===== config.mk =====
export PLATFORM = ihp-sg13g2
export DESIGN_NAME = fifo_serializer_flat
export DESIGN_NICKNAME = d
export VERILOG_FILES = /design/src/rtl/fifo_serializer_pkg.sv /design/src/rtl/fifo_serializer_if.sv /design/src/rtl/fifo_serializer.sv /design/src/flat_wrapper.sv
export SDC_FILE = /design/constraint.sdc
export NUM_CORES = 1
export LEC_CHECK = 0
export BUFFER_PORTS_ARGS = -buffer_cell sg13g2_buf_2
export CELL_PAD_IN_SITES_DETAIL_PLACEMENT = 0
export CELL_PAD_IN_SITES_GLOBAL_PLACEMENT = 1
export CORE_ASPECT_RATIO = 1.5
export CORE_MARGIN = 24
export CORE_UTILIZATION = 48
export DETAILED_ROUTE_END_ITERATION = 12
export PLACE_DENSITY_LB_ADDON = 0.1
export SYNTH_ARGS = -nofsm -noshare
export SYNTH_HDL_FRONTEND = slang
export SYNTH_SLANG_ARGS = --single-unit

===== constraint.sdc =====
create_clock -name clk -period 2.2 [get_ports clk]
set_clock_uncertainty 0.2 [all_clocks]
set_input_delay 0 -clock clk [delete_from_list [all_inputs] [get_ports clk]]
set_output_delay 0 -clock clk [all_outputs]
set_load 0.01 [all_outputs]

===== src/rtl/fifo_serializer_pkg.sv =====
// fifo_serializer_pkg: shared types and helpers for the FIFO drain serializer.
// Holds the FSM state encoding and the beat slice offset function.
package fifo_serializer_pkg;

  typedef enum logic {
    IDLE = 1'b0,
    SEND = 1'b1
  } state_e;

  // Bit offset of beat idx inside a wide entry.
  function automatic int unsigned beat_lsb(
    input int unsigned idx,
    input int unsigned w
  );
    return idx * w;
  endfunction

endpackage


===== src/rtl/fifo_serializer_if.sv =====
// fifo_serializer_if: FIFO show-ahead read port plus val/rdy output stream.
// master = serializer side, slave = FIFO/consumer environment side.
interface fifo_serializer_if #(
  parameter int p_in_width  = 32,
  parameter int p_out_width = 8
);
  logic                   fifo_empty;
  logic [p_in_width-1:0]  fifo_rdata;
  logic                   fifo_pop;
  logic                   ostream_val;
  logic                   ostream_rdy;
  logic [p_out_width-1:0] ostream_msg;
  logic                   ostream_last;

  modport master (
    input  fifo_empty,
    input  fifo_rdata,
    input  ostream_rdy,
    output fifo_pop,
    output ostream_val,
    output ostream_msg,
    output ostream_last
  );

  modport slave (
    output fifo_empty,
    output fifo_rdata,
    output ostream_rdy,
    input  fifo_pop,
    input  ostream_val,
    input  ostream_msg,
    input  ostream_last
  );
endinterface


===== src/rtl/fifo_serializer.sv =====
// fifo_serializer: pops wide FIFO entries and emits them LSB beat first.
// Ports: clk, rst (sync, active-high), bus (fifo_serializer_if.master).
module fifo_serializer
  import fifo_serializer_pkg::*;
#(
  parameter int p_in_width  = 32,
  parameter int p_out_width = 8
) (
  input  logic               clk,
  input  logic               rst,
  fifo_serializer_if.master  bus
);

  localparam int NB = p_in_width / p_out_width;
  localparam int CW = $clog2(NB);
  localparam logic [CW-1:0] LAST = CW'(NB - 1);

  if ((p_in_width % p_out_width) != 0 || NB < 2) begin : g_bad_cfg
    $error("fifo_serializer: p_in_width must be a multiple >= 2 of p_out_width");
  end

  state_e                state_q, state_d;
  logic [CW-1:0]         cnt_q, cnt_d;
  logic [p_in_width-1:0] data_q, data_d;
  logic                  pop;
  logic                  last;
  logic                  fire;

  assign last = (state_q == SEND) && (cnt_q == LAST);
  assign fire = (state_q == SEND) && bus.ostream_rdy;

  always_comb begin
    state_d = state_q;
    cnt_d   = cnt_q;
    data_d  = data_q;
    pop     = 1'b0;
    unique case (state_q)
      IDLE: begin
        if (!bus.fifo_empty) begin
          pop     = 1'b1;
          data_d  = bus.fifo_rdata;
          cnt_d   = '0;
          state_d = SEND;
        end
      end
      SEND: begin
        if (fire) begin
          if (!last) begin
            cnt_d = cnt_q + CW'(1);
          end else if (!bus.fifo_empty) begin
            // back-to-back reload keeps one beat per cycle
            pop    = 1'b1;
            data_d = bus.fifo_rdata;
            cnt_d  = '0;
          end else begin
            cnt_d   = '0;
            state_d = IDLE;
          end
        end
      end
    endcase
    // reset wins: the popped head would be lost otherwise
    if (rst) pop = 1'b0;
  end

  always_ff @(posedge clk) begin
    if (rst) begin
      state_q <= IDLE;
      cnt_q   <= '0;
      data_q  <= '0;
    end else begin
      state_q <= state_d;
      cnt_q   <= cnt_d;
      data_q  <= data_d;
    end
  end

  assign bus.fifo_pop     = pop;
  assign bus.ostream_val  = (state_q == SEND);
  assign bus.ostream_last = last;
  assign bus.ostream_msg  =
    p_out_width'(data_q >> beat_lsb(32'(cnt_q), 32'(p_out_width)));

endmodule


===== src/flat_wrapper.sv =====
// flat-port wrapper written by rule: the top's interface ports become plain ports
module fifo_serializer_flat import fifo_serializer_pkg::*;
#(
  parameter int p_in_width  = 32,
  parameter int p_out_width = 8
)
  (clk, rst, bus_fifo_empty, bus_fifo_rdata, bus_ostream_rdy, bus_fifo_pop, bus_ostream_val, bus_ostream_msg, bus_ostream_last);
  fifo_serializer_if #(.p_in_width(p_in_width), .p_out_width(p_out_width)) bus_i ();
  input  logic clk;
  input  logic rst;
  input wire logic [$bits(bus_i.fifo_empty)-1:0] bus_fifo_empty;
  input wire logic [$bits(bus_i.fifo_rdata)-1:0] bus_fifo_rdata;
  input wire logic [$bits(bus_i.ostream_rdy)-1:0] bus_ostream_rdy;
  output wire logic [$bits(bus_i.fifo_pop)-1:0] bus_fifo_pop;
  output wire logic [$bits(bus_i.ostream_val)-1:0] bus_ostream_val;
  output wire logic [$bits(bus_i.ostream_msg)-1:0] bus_ostream_msg;
  output wire logic [$bits(bus_i.ostream_last)-1:0] bus_ostream_last;
  assign bus_i.fifo_empty = bus_fifo_empty;
  assign bus_i.fifo_rdata = bus_fifo_rdata;
  assign bus_i.ostream_rdy = bus_ostream_rdy;
  assign bus_fifo_pop = bus_i.fifo_pop;
  assign bus_ostream_val = bus_i.ostream_val;
  assign bus_ostream_msg = bus_i.ostream_msg;
  assign bus_ostream_last = bus_i.ostream_last;
  fifo_serializer #(.p_in_width(p_in_width), .p_out_width(p_out_width)) u_core (.clk(clk), .rst(rst), .bus(bus_i));
endmodule

==> metrics.cfg <==
[setup_path]
cp_num_buf_inv=2
cp_top_family=buffers and inverters
reg2reg_slack_ns=0.64
critPathCaptureType=register
worstPathArrival_ns=1.47
criticalPathCategory=register to register
slowest_delay_ns=0.30
crit_slowest_cell=dfrbpq_1
timing.rr.start=u_core.cnt_q[1]$_SDFFE_PP0P_
crit_chain=nand3_1 -> a21oi_2 -> buf_2 -> buf_1 -> mux2_1
crit_fanout=8
critical_path_required_ns=2.11
startpoint=u_core.cnt_q[1]$_SDFFE_PP0P_
crit_path_start_kind=register

[hold_path]
hp-class=register to register
min_from=u_core.data_q[22]$_SDFFE_PP0P_

[power]
p_sw_share_pct=16.2
p_comb_share_pct=13.7
ir_drop_uv=2320
pwr-share-seq_pct=64.5
p_per_area_nw_per_um2=291
leakage_nw=174
intPower_mw=1.19
power_mw=1.42
clkPwrFrac_pct=21.8
power_switching_uw=231

[place]
dp_hpwl_mm=5.21
place_congestion=0.514
placedCellCount=255
placement.io_buffers=46
place_area_um2=4150

[drt]
routedWlPerCell_um=22.1
via_per_inst=4.96
dr_total_vias=1514
routed_wl_mm=6.75
drtAntennaViolNets=0
metal4WireLength_um=61
drc=0
wl_metal3_mm=2.72
dr.max_layer_used=Metal4
dr.first_iter.drc_count=57
firstDrtPassIters=4
wirelength_metal2_mm=3.98

[floorplanning]
rows=27
initial_utilization_pct=49.2
nWellTaps=0
core_area_um2=7100
pin_count=47
dieArea_um2=18000
die_x_um=118
dieHeight_um=153

[sta]
worst_slew_pin_slew_ns=0.260
fmax_ghz=0.642
rsz0062_at_grt=no
relSlewSlack_pct=89.6
hold_violations=0
period_share_pct=70.8
drv_fanout=0
finalMaxSlewViolations=0
tns_ns=0
setup_viol=0
min_period_ns=1.56

[global_routing]
grt_antenna_before_repair=0
grtUsageTotal_pct=5.51
first_global_vias=1630
grt_pass1_wl_mm=10.7
overflow=0
grt_max_degree=9

[clocking]
htree_levels=3
clockBufferDepth=2
cts_resized=0
cts_tree=built
clock-root-buffer=buf_4
cts_sinks=35
clk_pin_slew_ns=0.04
clk_latency_ns=0.22
cts_buffers=9
cts_setup_buffers=0
cts_hold_buf=36

[layout]
antenna_cells=0
num-fill-cells=330
syn2layout_area_growth_pct=39.8
seqCellArea_um2=1710
final_cells=305
final_area_um2=4890
nets=338
drive_gt1_share_pct=18.7
multi_input_area_um2=1620

[synthesis]
synth_top_area_share_pct=49.0
yosys-top-cells-area=dfrbpq_1, nor2b_1, mux2_1, mux4_1, buf_8
post-synth-top-count-cell=nor2b_1
synthDistinctLibCells=18
synth.top_cells.by_count=nor2b_1, dfrbpq_1, mux2_1, mux4_1, buf_1
netlist_area_um2=3500
ys_seq_elements=35
syn_avg_cell_area_um2=20.6
ys_seq_area_share_pct=49.0
yosys.area.top_type=dfrbpq_1
synthFlopType=dfrbpq_1
synthCells=170
yosys_warnings=1

[run]
maxCapViolCount=0

[run_status]
status=finished clean

metal layers:
layer	global-route usage, %	up-vias
Metal3	7.67	16
Metal5	0	-
Metal1	-	839
Metal4	0	0
Metal2	15.2	659
worst paths after layout:
check	depth (start not counted)	to
setup / recovery	5	u_core.data_q[9]$_SDFFE_PP0P_
hold / removal	2	u_core.data_q[22]$_SDFFE_PP0P_
setup reg to reg	5	u_core.data_q[9]$_SDFFE_PP0P_
hold reg to reg	2	u_core.data_q[22]$_SDFFE_PP0P_
placed cells by master (no fill, tap or decap):
master	instances
nor2b_1	67
buf_2	47
dlygate4sd3_1	36
dfrbpq_1	35
tiehi	35
mux2_1	32
buf_1	17
buf_4	9
mux4_1	8
inv_1	6
nand2_1	3
nand3_1	2
a21oi_1	2
and3_1	1
a21oi_2	1
o21ai_1	1
nand3b_1	1
nor2_1	1
a221oi_1	1
final cells by class:
| class | count | area share (%) |
|---|---|---|
| Sequential cell | 35 | 35.1 |
| Multi-Input combinational cell | 120 | 33.2 |
| Timing Repair Buffer | 100 | 23.3 |
| Tie cell | 35 | 5.19 |
| Clock buffer | 9 | 2.67 |
| Clock inverter | 5 | 0.556 |
| Inverter | 1 | 0.111 |
power by group through the flow:
stage               Clock [mW]  Sequential (mW)  Combinational (mW)
floorplan                    0            0.923               0.116
global placement             0            0.927               0.151
detailed placement           0            0.928               0.156
CTS                      0.319            0.918               0.195
global route             0.348            0.920               0.212
finish                   0.310            0.918               0.195
metrics by stage:
step / hold slack [ns] / util (%) / setup WS [ns]
5_1_grt: 0.193 / 68.9 / 0.523
3_3_place_gp: -0.0291 / 58.4 / 0.673
6_report: 0.188 / 68.9 / 0.643
2_1_floorplan: -0.126 / - / 1.04
4_1_cts: 0.190 / 68.9 / 0.627
3_5_place_dp: -0.0299 / 58.4 / 0.632
cell families after synthesis:
group,after synthesis,synth area share (%)
multiplexers,40,25.3
AO/OA/AOI/OAI,5,1.61
other,1,0.207
buffers and inverters,14,4.41
AND/OR/NAND/NOR,75,19.5
flip-flops,35,49.0
worst reg2reg max path: cells and delay by family, from the launching register on:
kind	cells	stage delay, ns
buffers and inverters	2	0.39
flip-flops	1	0.30
multiplexers	1	0.21
AO/OA/AOI/OAI	1	0.18
AND/OR/NAND/NOR	1	0.16
registers in the layout (all words and copies together) (netlist names):
signal and count:
u_core.data_q 32, u_core.cnt_q 2, u_core.bus.ostream_val 1
No activity file was read; power rests on OpenSTA's default activity.
